`src/rtl/stepper_pkg.sv`:
```
// Shared definitions for the stepper motor sequencer: opcodes, FSM encoding,
// phase table and instruction layout.
package stepper_pkg;

    localparam int PHASE_W = 4;

    localparam logic [2:0] OP_HALT  = 3'b000;
    localparam logic [2:0] OP_STEPF = 3'b001;
    localparam logic [2:0] OP_STEPR = 3'b010;
    localparam logic [2:0] OP_DELAY = 3'b011;
    localparam logic [2:0] OP_SPEED = 3'b100;
    localparam logic [2:0] OP_JUMP  = 3'b101;

    // EXEC acts on the instruction latched in DECODE, giving the
    // FETCH -> DECODE -> EXEC -> FETCH rhythm for one-byte ops.
    typedef enum logic [3:0] {
        S_IDLE,
        S_FETCH,
        S_DECODE,
        S_EXEC,
        S_FETCH2,
        S_OPND,
        S_STEP,
        S_STEP_WAIT,
        S_DLY,
        S_DLY_WAIT,
        S_HALTED
    } state_t;

    // Index 0..3 -> 1001, 1100, 0110, 0011 (entry 0 is the rightmost).
    localparam logic [3:0][PHASE_W-1:0] PHASE_TBL =
        {4'b0011, 4'b0110, 4'b1100, 4'b1001};

    typedef struct packed {
        logic [2:0] op;
        logic [4:0] arg;
    } instr_t;

endpackage

```
`src/rtl/stepper_phase_gen.sv`:
```
// Coil phase generator: 2-bit phase index with a registered coil drive.
import stepper_pkg::*;

module stepper_phase_gen (
    input  logic               clk,
    input  logic               reset_n,
    input  logic               dir,       // 0 = CW (+1), 1 = CCW (-1)
    input  logic               advance,
    input  logic               energise,
    output logic [PHASE_W-1:0] phase
);

    logic [1:0] idx;
    logic [1:0] idx_nxt;

    // Neighbouring index; 2-bit arithmetic gives the mod-4 wrap.
    always_comb idx_nxt = dir ? idx - 2'd1 : idx + 2'd1;

    // Index and coil register; coils stay de-energised until the first start.
    always_ff @(posedge clk) begin
        if (!reset_n) begin
            idx   <= 2'd0;
            phase <= '0;
        end else if (advance) begin
            idx   <= idx_nxt;
            phase <= PHASE_TBL[idx_nxt];
        end else if (energise) begin
            phase <= PHASE_TBL[idx];
        end
    end

endmodule

```
`src/rtl/step_sequencer.sv`:
```
// Stepper machine-code sequencer: fetches bytes from a sync ROM, decodes
// them and paces coil steps and pauses through an external delay counter.
import stepper_pkg::*;

module step_sequencer #(
    parameter int         ADDR_W    = 5,
    parameter logic [7:0] STEP_DLY0 = 8'd1
) (
    input  logic               clk,
    input  logic               reset_n,
    input  logic               run,
    output logic [ADDR_W-1:0]  rom_addr,
    input  logic [7:0]         rom_data,
    output logic               dly_start,
    output logic               dly_enable,
    output logic [7:0]         dly_value,
    input  logic               dly_done,
    output logic [PHASE_W-1:0] phase,
    output logic               busy,
    output logic               halted
);

    state_t            state, state_nxt;
    logic [ADDR_W-1:0] pc;
    instr_t            ir;
    logic [4:0]        steps_left;
    logic [7:0]        step_dly;
    logic [7:0]        dly_val_q;
    logic              dly_start_q;
    logic              done_ok;
    logic              step_adv;
    logic              energise;

    // The counter's done flag is stale in the cycle right after a start.
    assign done_ok = dly_done && !dly_start_q;

    // State register.
    always_ff @(posedge clk) begin
        if (!reset_n) state <= S_IDLE;
        else          state <= state_nxt;
    end

    // Next-state decode; dropping run aborts from anywhere.
    always_comb begin
        state_nxt = state;
        case (state)
            S_IDLE:      if (run) state_nxt = S_FETCH;
            S_FETCH:     state_nxt = S_DECODE;
            S_DECODE:    state_nxt = S_EXEC;
            S_EXEC: begin
                case (ir.op)
                    OP_HALT:            state_nxt = S_HALTED;
                    OP_STEPF, OP_STEPR: state_nxt = (ir.arg == 5'd0) ? S_FETCH : S_STEP;
                    OP_DELAY, OP_SPEED: state_nxt = S_FETCH2;
                    default:            state_nxt = S_FETCH;
                endcase
            end
            S_FETCH2:    state_nxt = S_OPND;
            S_OPND:      state_nxt = (ir.op == OP_DELAY) ? S_DLY : S_FETCH;
            S_STEP:      state_nxt = S_STEP_WAIT;
            S_STEP_WAIT: if (done_ok) state_nxt = (steps_left == 5'd1) ? S_FETCH : S_STEP;
            S_DLY:       state_nxt = S_DLY_WAIT;
            S_DLY_WAIT:  if (done_ok) state_nxt = S_FETCH;
            S_HALTED:    state_nxt = S_HALTED;
            default:     state_nxt = S_IDLE;
        endcase
        if (!run) state_nxt = S_IDLE;
    end

    // Program counter, instruction/operand latches, step count and speed.
    always_ff @(posedge clk) begin
        if (!reset_n) begin
            pc          <= '0;
            ir          <= '0;
            steps_left  <= 5'd0;
            step_dly    <= STEP_DLY0;
            dly_val_q   <= 8'd0;
            dly_start_q <= 1'b0;
        end else begin
            dly_start_q <= dly_start;
            case (state)
                S_IDLE:   pc <= '0;
                S_DECODE: begin
                    ir <= rom_data;
                    pc <= pc + 1'b1;
                end
                S_EXEC: begin
                    if (ir.op == OP_STEPF || ir.op == OP_STEPR) begin
                        steps_left <= ir.arg;
                        dly_val_q  <= step_dly;
                    end
                    if (ir.op == OP_JUMP) pc <= ADDR_W'(ir.arg);
                end
                S_OPND: begin
                    pc <= pc + 1'b1;
                    if (ir.op == OP_SPEED)      step_dly  <= rom_data;
                    else if (ir.op == OP_DELAY) dly_val_q <= rom_data;
                end
                S_STEP_WAIT: if (done_ok) steps_left <= steps_left - 5'd1;
                default: ;
            endcase
        end
    end

    // Output decode; start and advance are held off once run has dropped.
    always_comb begin
        step_adv   = (state == S_STEP) && run;
        energise   = (state == S_IDLE) && run;
        dly_start  = (state == S_STEP || state == S_DLY) && run;
        dly_enable = (state == S_STEP_WAIT || state == S_DLY_WAIT);
        busy       = !(state == S_IDLE || state == S_HALTED);
        halted     = (state == S_HALTED);
        rom_addr   = pc;
        dly_value  = dly_val_q;
    end

    stepper_phase_gen u_phase (
        .clk      (clk),
        .reset_n  (reset_n),
        .dir      (ir.op == OP_STEPR),
        .advance  (step_adv),
        .energise (energise),
        .phase    (phase)
    );

endmodule

```
`config.mk`:
```
export PLATFORM = ihp-sg13g2
export DESIGN_NAME = step_sequencer
export DESIGN_NICKNAME = d
export VERILOG_FILES = /design/src/rtl/stepper_pkg.sv /design/src/rtl/stepper_phase_gen.sv /design/src/rtl/step_sequencer.sv
export SDC_FILE = /design/constraint.sdc
export NUM_CORES = 1
export LEC_CHECK = 0
export BUFFER_PORTS_ARGS = -buffer_cell sg13g2_buf_4
export CORE_UTILIZATION = 28
export DETAILED_ROUTE_END_ITERATION = 10
export PLACE_DENSITY = 0.51
export SKIP_CTS_REPAIR_TIMING = 1
export SYNTH_ARGS = -nofsm -noshare
export SYNTH_HDL_FRONTEND = slang
export SYNTH_SLANG_ARGS = --single-unit
```
`constraint.sdc`:
```
create_clock -name clk -period 1.9 [get_ports clk]
set_input_delay 0.095 -clock clk [delete_from_list [all_inputs] [get_ports clk]]
set_output_delay 0.095 -clock clk [all_outputs]
set_load 0.02 [all_outputs]
```
* Word-level counts from Yosys, hierarchy flattened
Cells that the tools add are included.
** Operators by class
- $add $sub $neg :: 4
- $lt $le $gt $ge :: 2
- Equality and inequality tests :: 22
- Mux-type cells :: 23
- Reductions and logical operators :: 26
** Operator list (count)
- 4-bit one-hot mux with 11 select lines :: 1
- 4-bit 2-to-1 mux :: 7
- 8-bit 2-to-1 mux :: 3
- 4-bit binary-select mux with 2-bit select :: 2
- 4-bit by 3-bit equality test with 1-bit output, second input constant :: 4
- 8-bit one-hot mux with 2 select lines :: 1
- 5-bit 2-to-1 mux :: 3
- 5-bit one-hot mux with 3 select lines :: 1
- 4-bit equality test, second input constant :: 3
- 2-bit inequality test, second input constant :: 6
- 4-bit one-hot mux with 3 select lines :: 1
- 5-bit one-hot mux with 2 select lines :: 1
- 4-bit by 2-bit equality test with 1-bit output, second input constant :: 2
- 2-bit AND reduction :: 4
- 3-bit by 2-bit equality test with 1-bit output, second input constant :: 2
- 3-bit equality test, second input constant :: 2
- 2-bit by 3-bit < comparator with 1-bit output, second input constant :: 2
- 3-bit 2-to-1 mux :: 2
- 2-bit nonzero test :: 3
- 2-bit OR reduction :: 3
- 5-bit by 1-bit adder with 5-bit output, second input constant :: 1
- 5-bit by 1-bit equality test with 1-bit output, second input constant :: 1
- 5-bit zero test :: 1
- 5-bit by 1-bit subtractor with 5-bit output, second input constant :: 1
- other kinds (13) :: 20
** Storage, ports and cells
- Register bits :: 45
- Input port bits :: 12
- Output and inout bits :: 21
- Logic and storage cells :: 87

* Depth between registers and ports, before layout
Gate-level depths: netlist of run 1.
- Word-level depth :: 5
- Gate-level depth with buffers :: 7
- Mapped depth without buffers :: 5

* Cells and area by module
From an unflattened synthesis of run 1, not the netlist that was laid out.
** Unflattened totals
- Cells, all modules :: 337
- Area, all modules :: 5081.9 um^2
** By module, submodules not included
- step_sequencer :: times used 1, cells each 297, area an instance 4445.1 um^2, seq. area each 1910.6 um^2
- stepper_phase_gen :: times used 1, cells each 40, area an instance 636.9 um^2, seq. area each 293.9 um^2

* Worst setup path after synthesis of run 1
No wires, ideal clock.
- Path kind :: register to register
- Start point :: register state[2]
- End point :: register u_phase.phase[2]
- Data arrival time :: 916 ps
- Data required time :: 1779 ps
- Path slack :: 862 ps
- Stages on the path, launching flop included :: 6
- Path buffers :: 0
- Cells stage by stage :: dfrbpq_1 nor2b_2 and3_1 mux2_1 mux2_1 nor2b_1
** Between the ends
- Cells in the longest elaborated chain, start to end :: 3
- Elaborated cells between the ends (all ways) :: 6
- Classes of those cells :: 1 x eq/ne; 1 x mux; 4 x reduce/logical
** RTL lines
- start: declaration :: RTL line step_sequencer.sv:23 : state_t state, state_nxt;
- start signal: assignment :: RTL line step_sequencer.sv:40 : else state <= state_nxt;
- 4-bit by 3-bit equality test with 1-bit output / 4-bit zero test (equally long branches) :: RTL line step_sequencer.sv:107, step_sequencer.sv:108
- 1-bit logical AND, on equally long branches :: RTL line step_sequencer.sv:107, step_sequencer.sv:108
- 4-bit 2-to-1 mux / 2-bit nonzero test (equally long branches)
- end signal: assignment :: RTL line stepper_phase_gen.sv:26 : phase <= PHASE_TBL[idx_nxt];
- end signal: assignment :: RTL line stepper_phase_gen.sv:28 : phase <= PHASE_TBL[idx];
- end: declaration :: RTL line stepper_phase_gen.sv:10 : output logic [PHASE_W-1:0] phase
Parallel ways exist; a longest one is shown, timed or not.
A chain may end at the register's enable or synchronous reset.

* Worst setup path in the final report of run 1
- Start point :: register state[0]
- End point :: register u_phase.phase[3]
Same word-level chain as after synthesis.

==> impl_metrics.env, run 1 <==
export IMPL_synth_area_leaders="dfrbpq_1 44%, mux2_1 7.7%, o21ai_1 6.0%"
export IMPL_dp_hpwl_um=7640
export IMPL_drt_iter0_markers=97
export IMPL_dr_wl_metal4_um=124
export IMPL_num_vias=2401
export IMPL_cts_made_buffers=9
export IMPL_die_width_um=168
export IMPL_fin_nets=421
export IMPL_cts_buffer_depth=2
export IMPL_htree_levels=3
export IMPL_wirelength_metal2_um=5260
export IMPL_cap_violations=0
export IMPL_grt_ovfl_total=0
export IMPL_n_antenna_cell=0
export IMPL_clock_skew_ns=0.00907
export IMPL_cp_common_cell="nand2b_1"
export IMPL_arrival_ns=1.47
export IMPL_gr_usage_all_layers=0.0483
export IMPL_maxSlewHeadroom=0.875
export IMPL_syn_inst=320
export IMPL_startpoint_type="flip-flop"
export IMPL_grt_pass1_vias=2466
export IMPL_post_place_cells=398
export IMPL_status="complete, no violations"
export IMPL_tap_cells=0
export IMPL_gp_congestion=0.458
export IMPL_synthDistinctLibCells=34
export IMPL_wl_metal3_um=4340
export IMPL_cts_clk_slew_worst_paths_ns=0.05
export IMPL_setup_violations=0
export IMPL_worst_setup_path_type="flip-flop to flip-flop"
export IMPL_worst_path_max_delay_cell="nor4_2"
export IMPL_leakage_nw=716
export IMPL_fin_crit_ns=1.36
export IMPL_ys_seq_area_frac=0.445
export IMPL_post_drt_wl_per_cell_um=23.7
export IMPL_clock_sink_count=45
export IMPL_crit_chain="buf_1 -> nand2b_1 -> nor4_2 -> nand2b_1 -> mux2_1 -> a21oi_1"
export IMPL_postLayoutSetupSlackWorst_ns=0.541
export IMPL_finalCritPeriodShare=0.715
export IMPL_power_density_nw_per_um2=314
export IMPL_critPathMaxStageDelay_ns=0.31
export IMPL_slew_violations=0
export IMPL_rsz0062_at_grt="no"
export IMPL_final_hold_viol_count=0
export IMPL_fp_dieArea_um2=28300
export IMPL_tns_ns=0
export IMPL_ir_worst_vdd_mv=4.04
export IMPL_initial_utilization=0.291
export IMPL_drt_vias_per_instance=5.86
export IMPL_netlist_area_um2=4960
export IMPL_syn_area_per_cell_um2=15.5
export IMPL_yosysTopAreaCell="dfrbpq_1"
export IMPL_post_place_ws_ns=0.535
export IMPL_antenna_found_initial=0
export IMPL_worst_setup_path_end_kind="flip-flop"
export IMPL_fp_dieH_um=168
export IMPL_antenna_left=0
export IMPL_core_um2=17000
export IMPL_worstPathMaxFanout=8
export IMPL_ys_ff_latch=45
export IMPL_fmax_ghz=0.736
export IMPL_drc_errors=0
export IMPL_io_pins=33
export IMPL_drv_fanout=0
export IMPL_num_rows=34
export IMPL_port_buffers=32
export IMPL_drive_gt1_frac=0.127
export IMPL_area_growth_pct=17.7
export IMPL_worst_slew_pin_slew_ns=0.315
export IMPL_clk_latency_ns=0.24
export IMPL_synth_top_cell_area_share=0.445
export IMPL_min_path_type="primary input to flip-flop"
export IMPL_grt_start_max_net_pins=9
export IMPL_clockRootBuffer="buf_4"
export IMPL_cts_tree="done"
export IMPL_first_pass_iters=4
export IMPL_crit_required_ns=2.01
export IMPL_stdcell_count=410
export IMPL_ys_warn_count=1
export IMPL_grt_pass1_wl_um=15600
export IMPL_finalWirelength_um=9720
Yosys cell counts:
master	n
nand2b_2	1
a22oi_1	6
nor2_2	2
nand4_1	10
buf_2	3
a221oi_1	2
a21o_1	1
a21oi_2	1
o21ai_1	33
nor4_2	2
and3_1	3
buf_4	2
or3_1	2
nor3_1	7
and2_1	17
nand2b_1	13
tiehi	1
nand2_1	28
a21oi_1	28
nand3_1	20
nor2b_1	14
buf_1	10
mux2_1	21
dfrbpq_1	45
inv_1	5
nor2_1	25
buf_8	3
nor4_1	2
nand3b_1	3
xnor2_1	3
nor2b_2	2
or2_1	2
nand2_2	2
and4_1	1
flip-flops by register name (all words and copies together) (netlist names):
register	cells
u_phase.phase	4
step_dly	8
ir	8
dly_start_q	1
rom_addr	5
dly_value	8
state	4
u_phase.idx	2
steps_left	5
per-stage QoR:
step	hold slack [ns]	total power [W]	instance area, um2	utilization
after floorplan	0.203	0.00139	5280	-
after global placement	0.279	0.00144	5690	0.334
after detailed placement	0.280	0.00144	5690	0.334
after CTS	0.0230	0.00185	5840	0.343
after global routing	0.0129	0.00190	5840	0.343
final	0.0314	0.00183	5840	0.343
worst paths after layout:
check                     from                to  slack, ns  depth (start not counted)
hold reg to reg   dly_value[6]      dly_value[6]       0.30                          2
hold / removal         reset_n       step_dly[7]       0.03                          2
setup / recovery      state[0]  u_phase.phase[3]       0.54                          6
setup reg to reg      state[0]  u_phase.phase[3]       0.54                          6
cells in the final DEF (no fill, tap or decap):
cell,instances
and2_1,17
a22oi_1,6
a21oi_2,1
or3_1,2
dfrbpq_1,45
a21oi_1,28
nand3_1,20
buf_2,1
tiehi,45
and4_1,1
nand3b_1,3
o21ai_1,33
inv_1,8
buf_1,19
xnor2_1,3
nor2_2,2
nor2_1,25
nand2b_2,1
nand2_2,2
mux2_1,21
or2_1,2
a21o_1,1
nor2b_1,14
nor4_1,2
a221oi_1,2
nor4_2,2
nor3_1,7
nand2_1,28
and3_1,3
buf_4,41
nor2b_2,2
nand4_1,10
nand2b_1,13
layout make-up:
type	instances	area, um2
inverter	5	27.2
clock buffer	9	131
sequential	45	2200
fill	1152	11200
timing repair buffer	52	611
multi-input combinational	251	2520
clock inverter	3	16.3
tie	45	327
cell families (layout without fill, tap and decap cells):
| logic type | Yosys count | after routing | share of synthesized area |
|---|---|---|---|
| and+or+nand+nor | 156 | 156 | 0.287 |
| AOI/OAI and AO/OA | 71 | 71 | 0.136 |
| DFF | 45 | 45 | 0.445 |
| buffers and inverters | 23 | 69 | 0.0457 |
| muxes | 21 | 21 | 0.0768 |
| xor gates and xnor gates | 3 | 3 | 0.00878 |
| other | 1 | 45 | 0.00146 |
critical path, delay by kind of cell (launching register included):
kind	cells	cell delay (ns)
compound gates	1	0.06
buf+inv	1	0.16
flops	1	0.24
mux	1	0.16
simple gates	3	0.60
where the power goes:
part	switching, W	internal, W
sequential	0.00000987	0.00129
clock	0.000228	0.000179
combinational	0.0000726	0.0000494
total	0.000311	0.00152
layer usage:
metal	GRT usage	up-vias	part of all wire
Metal3	0.0758	20	0.45
Metal4	0	0	0.013
Metal5	0	-	0
Metal1	-	1292	-
Metal2	0.123	1089	0.54
No activity file was read; power rests on OpenSTA's default activity.
==> inputs of run 2 (changes only) <==
==> constraint.sdc (replaced) <==
create_clock -name clk -period 1.3 [get_ports clk]
set_input_delay 0.065 -clock clk [delete_from_list [all_inputs] [get_ports clk]]
set_output_delay 0.065 -clock clk [all_outputs]
set_load 0.02 [all_outputs]
==> run 2 against run 1 <==
Non-clock buffer count rose by 14. Total power rose by 47%. Largest power group unchanged. Utilization rose by 1.1 points. Sequential power rose by 46%. Wire length rose by 2.7%. Clock power rose by 44%. Critical path type unchanged. Largest cell class unchanged. First-iteration DRC count fell by 6.2%.
==> impl_metrics.env, run 2 (same netlist as run 1, synthesis figures left out) <==
export IMPL_arrival_ns=1.32
export IMPL_tap_cells=0
export IMPL_min_path_type="primary input to flip-flop"
export IMPL_post_place_cells=407
export IMPL_num_vias=2406
export IMPL_stdcell_count=424
export IMPL_holdWs_ns=0.0156
export IMPL_finish_utilization=0.353
export IMPL_metal2_usage=0.130
export IMPL_drt_iter0_markers=91
export IMPL_startpoint_type="flip-flop"
export IMPL_gr_usage_all_layers=0.0509
export IMPL_io_pins=33
export IMPL_area_growth_pct=21.3
export IMPL_fin_crit_ns=1.21
export IMPL_final_common_cell="tiehi"
export IMPL_maxSlewHeadroom=0.883
export IMPL_slew_violations=0
export IMPL_final_hold_viol_count=0
export IMPL_port_buffers=32
export IMPL_setup_violations=0
export IMPL_core_um2=17000
export IMPL_post_place_ws_ns=0.0899
export IMPL_clock_skew_ns=0.00921
export IMPL_status="complete, no violations"
export IMPL_cts_tree="done"
export IMPL_finalWirelength_um=9990
export IMPL_grt_pass1_wl_um=16200
export IMPL_postLayoutSetupSlackWorst_ns=0.0918
export IMPL_leakage_nw=710
export IMPL_antenna_found_initial=0
export IMPL_first_pass_iters=4
export IMPL_num_rows=34
export IMPL_n_antenna_cell=0
export IMPL_grt_use_metal3=0.0791
export IMPL_dp_hpwl_um=7820
export IMPL_cap_violations=0
export IMPL_worst_slew_pin_slew_ns=0.293
export IMPL_cts_buffer_depth=2
export IMPL_grt_busiest_layer="Metal2"
export IMPL_multi_input_area_um2=2530
export IMPL_die_width_um=168
export IMPL_finalCritPeriodShare=0.929
export IMPL_clk_latency_ns=0.24
export IMPL_clockRootBuffer="buf_4"
export IMPL_crit_required_ns=1.42
export IMPL_drive_gt1_frac=0.146
export IMPL_fin_nets=435
export IMPL_fp_dieArea_um2=28300
export IMPL_initial_utilization=0.291
export IMPL_layout_common_cells="45 x tiehi, 44 x dfrbpq_1, 41 x buf_4, 33 x o21ai_1, 28 x a21oi_1"
export IMPL_worst_setup_path_end_kind="flip-flop"
export IMPL_clock_sink_count=45
export IMPL_seq_area_um2=2210
export IMPL_htree_levels=3
export IMPL_grt_pass1_vias=2562
export IMPL_drv_fanout=0
export IMPL_fp_dieH_um=168
export IMPL_cts_made_buffers=9
export IMPL_grtUsagemetal4=0
export IMPL_drc_errors=0
export IMPL_fmax_ghz=0.828
export IMPL_worstPathMaxFanout=8
export IMPL_r2r_cells=5
export IMPL_fillers=1131
export IMPL_grt_ovfl_total=0
export IMPL_ir_worst_vdd_mv=3.36
export IMPL_grt_start_max_net_pins=9
export IMPL_gp_congestion=0.457
export IMPL_worst_setup_path_type="flip-flop to flip-flop"
export IMPL_hold_depth=3
export IMPL_drt_vias_per_instance=5.67
export IMPL_cts_clk_slew_worst_paths_ns=0.05
export IMPL_post_drt_wl_per_cell_um=23.5
export IMPL_antenna_left=0
export IMPL_power_density_nw_per_um2=446
==> run 2: critical path, cell delays in order, from the launching register on <==
cell and delay (ns):
dfrbpq_1 0.26, nor2b_1 0.19, and3_1 0.18, mux2_1 0.18, mux2_1 0.16, nor2b_1 0.10
==> run 2: final timing paths <==
check	start	slack, ns	endpoint
max	state[1]	0.09	u_phase.phase[2]
min	reset_n	0.02	rom_addr[0]
max reg2reg	state[1]	0.09	u_phase.phase[2]
min reg2reg	dly_value[4]	0.30	dly_value[4]
==> run 2: final cells by class <==
type / instances / share of cell area
Timing Repair Buffer: 66 / 0.129
Tie cell: 45 / 0.0543
Clock buffer: 9 / 0.0217
Inverter: 5 / 0.00452
Multi-Input combinational cell: 251 / 0.421
Clock inverter: 3 / 0.00271
Sequential cell: 45 / 0.367
==> run 2: per-layer routing <==
| layer | vias up | wire length [um] |
|---|---|---|
| Metal1 | 1320 | - |
| Metal3 | 34 | 4410 |
| Metal5 | - | 0 |
| Metal4 | 0 | 124 |
| Metal2 | 1052 | 5460 |
==> run 2: report_power, final <==
group / switching (W) / internal, W
combinational: 0.000110 / 0.0000834
clock: 0.000326 / 0.000262
sequential: 0.0000144 / 0.00189
==> run 2: through the flow <==
| stage | area (um2) | TNS (ns) | total power, W |
|---|---|---|---|
| floorplan | 5280 | 0 | 0.00204 |
| global placement | 5770 | 0 | 0.00211 |
| detailed placement | 5770 | 0 | 0.00211 |
| CTS | 5920 | 0 | 0.00271 |
| global route | 6020 | -0.00400 | 0.00279 |
| finish | 6020 | 0 | 0.00268 |
==> inputs of run 3 (changes only) <==
--- a/config.mk
+++ b/config.mk
@@ -6,9 +6,10 @@
 export NUM_CORES = 1
 export LEC_CHECK = 0
 export BUFFER_PORTS_ARGS = -buffer_cell sg13g2_buf_4
-export CORE_UTILIZATION = 28
+export CORE_UTILIZATION = 55
+export CTS_CLUSTER_DIAMETER = 150
 export DETAILED_ROUTE_END_ITERATION = 10
-export PLACE_DENSITY = 0.51
+export PLACE_DENSITY = 0.84
 export SKIP_CTS_REPAIR_TIMING = 1
 export SYNTH_ARGS = -nofsm -noshare
 export SYNTH_HDL_FRONTEND = slang
==> run 3 against run 2 <==
Sequential share of layout area grew 0.55 points. Flip-flop and latch count unchanged. Clock skew down 0.0033 ns. Global-route usage grew 2.7 points. Register-to-register slack got worse by 0.04 ns. Maximum frequency is 3.4% lower. Utilization rose by 34 points. Via count rose by 2.9%. Hold slack gained 0.00064 ns. Cell area decreased by 1.6%. Critical path type unchanged. Critical endpoint is now rom_addr[2]. Largest cell class unchanged.
==> impl_metrics.env, run 3 (same netlist as run 1, synthesis figures left out) <==
export IMPL_ff2ff_setup_slack_ns=0.05
export IMPL_num_vias=2476
export IMPL_worst_setup_path_end_kind="flip-flop"
export IMPL_r2r_end="rom_addr[2]"
export IMPL_htree_levels=3
export IMPL_power_density_nw_per_um2=450
export IMPL_netSwitchingFraction=0.165
export IMPL_crit_end="rom_addr[2]"
export IMPL_clockPowerShare=0.216
export IMPL_grt_pass1_vias=2465
export IMPL_clk_latency_ns=0.23
export IMPL_final_hold_viol_count=0
export IMPL_cts_tree="done"
export IMPL_power_frac_seq=0.714
export IMPL_port_buffers=32
export IMPL_worst_slew_pin_slew_ns=0.234
export IMPL_clockRootBuffer="buf_4"
export IMPL_gp_congestion=0.484
export IMPL_num_rows=24
export IMPL_grt_ovfl_total=0
export IMPL_seq_area_um2=2200
export IMPL_internal_power_w=0.00223
export IMPL_fin_crit_ns=1.25
export IMPL_finalWirelength_um=9420
export IMPL_io_pins=33
export IMPL_slew_violations=0
export IMPL_worstPathMaxFanout=8
export IMPL_cts_clk_slew_worst_paths_ns=0.05
export IMPL_cap_violations=0
export IMPL_post_drt_wl_per_cell_um=22.5
export IMPL_n_antenna_cell=0
export IMPL_power_w=0.00267
export IMPL_netSwitchingPower_w=0.000439
export IMPL_cts_made_buffers=9
export IMPL_startpoint="state[0]"
export IMPL_fmax_ghz=0.799
export IMPL_r2r_cells=7
export IMPL_layout_common_cells="45 x dfrbpq_1, 45 x tiehi, 42 x buf_4, 33 x o21ai_1"
export IMPL_setup_violations=0
export IMPL_startpoint_type="flip-flop"
export IMPL_core_um2=8580
export IMPL_maxSlewHeadroom=0.907
export IMPL_fin_nets=430
export IMPL_rsz0062_at_grt="yes"
export IMPL_clock_sink_count=45
export IMPL_post_place_cells=405
export IMPL_fillers=421
export IMPL_wirelength_metal2_um=4910
export IMPL_die_width_um=130
export IMPL_worst_setup_path_type="flip-flop to flip-flop"
export IMPL_initial_utilization=0.578
export IMPL_drive_gt1_frac=0.136
export IMPL_grt_pass1_wl_um=15100
export IMPL_tns_ns=0
export IMPL_gr_usage_all_layers=0.0783
export IMPL_antenna_left=0
export IMPL_fp_dieH_um=130
export IMPL_fp_dieArea_um2=16900
export IMPL_antenna_found_initial=0
export IMPL_cts_buffer_depth=2
export IMPL_finalCritPeriodShare=0.963
export IMPL_ir_worst_vdd_mv=6.70
export IMPL_grt_start_max_net_pins=9
export IMPL_drt_vias_per_instance=5.91
export IMPL_arrival_ns=1.36
export IMPL_first_pass_iters=4
export IMPL_dr_wl_metal4_um=539
export IMPL_drt_iter0_markers=177
export IMPL_status="complete, no violations"
export IMPL_multi_input_area_um2=2530
export IMPL_combPwrFrac=0.070
export IMPL_min_path_type="primary input to flip-flop"
export IMPL_tap_cells=0
export IMPL_area_growth_pct=19.4
export IMPL_leakage_nw=198
export IMPL_crit_reg2reg_launch="state[0]"
export IMPL_finish_utilization=0.690
export IMPL_stdcell_count=419
export IMPL_drv_fanout=0
export IMPL_clock_skew_ns=0.00595
export IMPL_dp_hpwl_um=7460
export IMPL_drc_errors=0
export IMPL_crit_required_ns=1.41
export IMPL_wl_metal3_um=3970
-- run 3: cell count changes in the layout (fill, tap and decap cells not counted), sizes merged --
cell | previous run | this run
buf | 71 | 70
dlygate4sd3 | 4 | 0
-- run 3: how the worst min path moves through the flow --
stage,start,to,cells after the start
global placement,rom_data[5],ir[5],3
finish,rom_data[4],ir[4],3
detailed placement,rom_data[5],ir[5],3
CTS,rom_data[5],ir[5],3
global route,rom_data[4],ir[4],3
floorplan,reset_n,dly_start_q,2
-- run 3: final cells by class --
| class | instances | share of cell area |
|---|---|---|
| repair buffers | 61 | 0.116 |
| clock inverters | 3 | 0.00276 |
| clock buffers | 9 | 0.0221 |
| flip-flops and latches | 45 | 0.372 |
| inverters | 5 | 0.00460 |
| tie cells | 45 | 0.0551 |
| multi-input cells | 251 | 0.427 |
-- run 3: per-stage QoR --
step | setup slack (ns) | area (um2) | hold WS (ns)
floorplan | 0.262 | 5280 | 0.173
global placement | 0.133 | 5740 | 0.256
detailed placement | 0.0869 | 5740 | 0.255
CTS | 0.0635 | 5890 | 0.00574
global route | -0.0415 | 5920 | 0.00153
finish | 0.0487 | 5920 | 0.0162
-- run 3: power groups by stage --
stage	combinational, W	clock [W]	sequential, W
2_1_floorplan	0.000107	0	0.00193
6_report	0.000187	0.000577	0.00190
3_3_place_gp	0.000177	0	0.00193
5_1_grt	0.000207	0.000648	0.00190
3_5_place_dp	0.000181	0	0.00193
4_1_cts	0.000182	0.000594	0.00190
-- run 3: worst max-delay path: stages, from the launching register on --
cell,delay [ns]
dfrbpq_1,0.23
buf_2,0.14
buf_1,0.12
nand2b_1,0.09
a21oi_1,0.15
nand2_1,0.16
o21ai_1,0.14
a21oi_1,0.09
-- run 3: layer usage --
metal	part of all wire	global-route usage
Metal2	0.52	0.211
Metal3	0.42	0.115
Metal4	0.057	0
Metal5	0	0
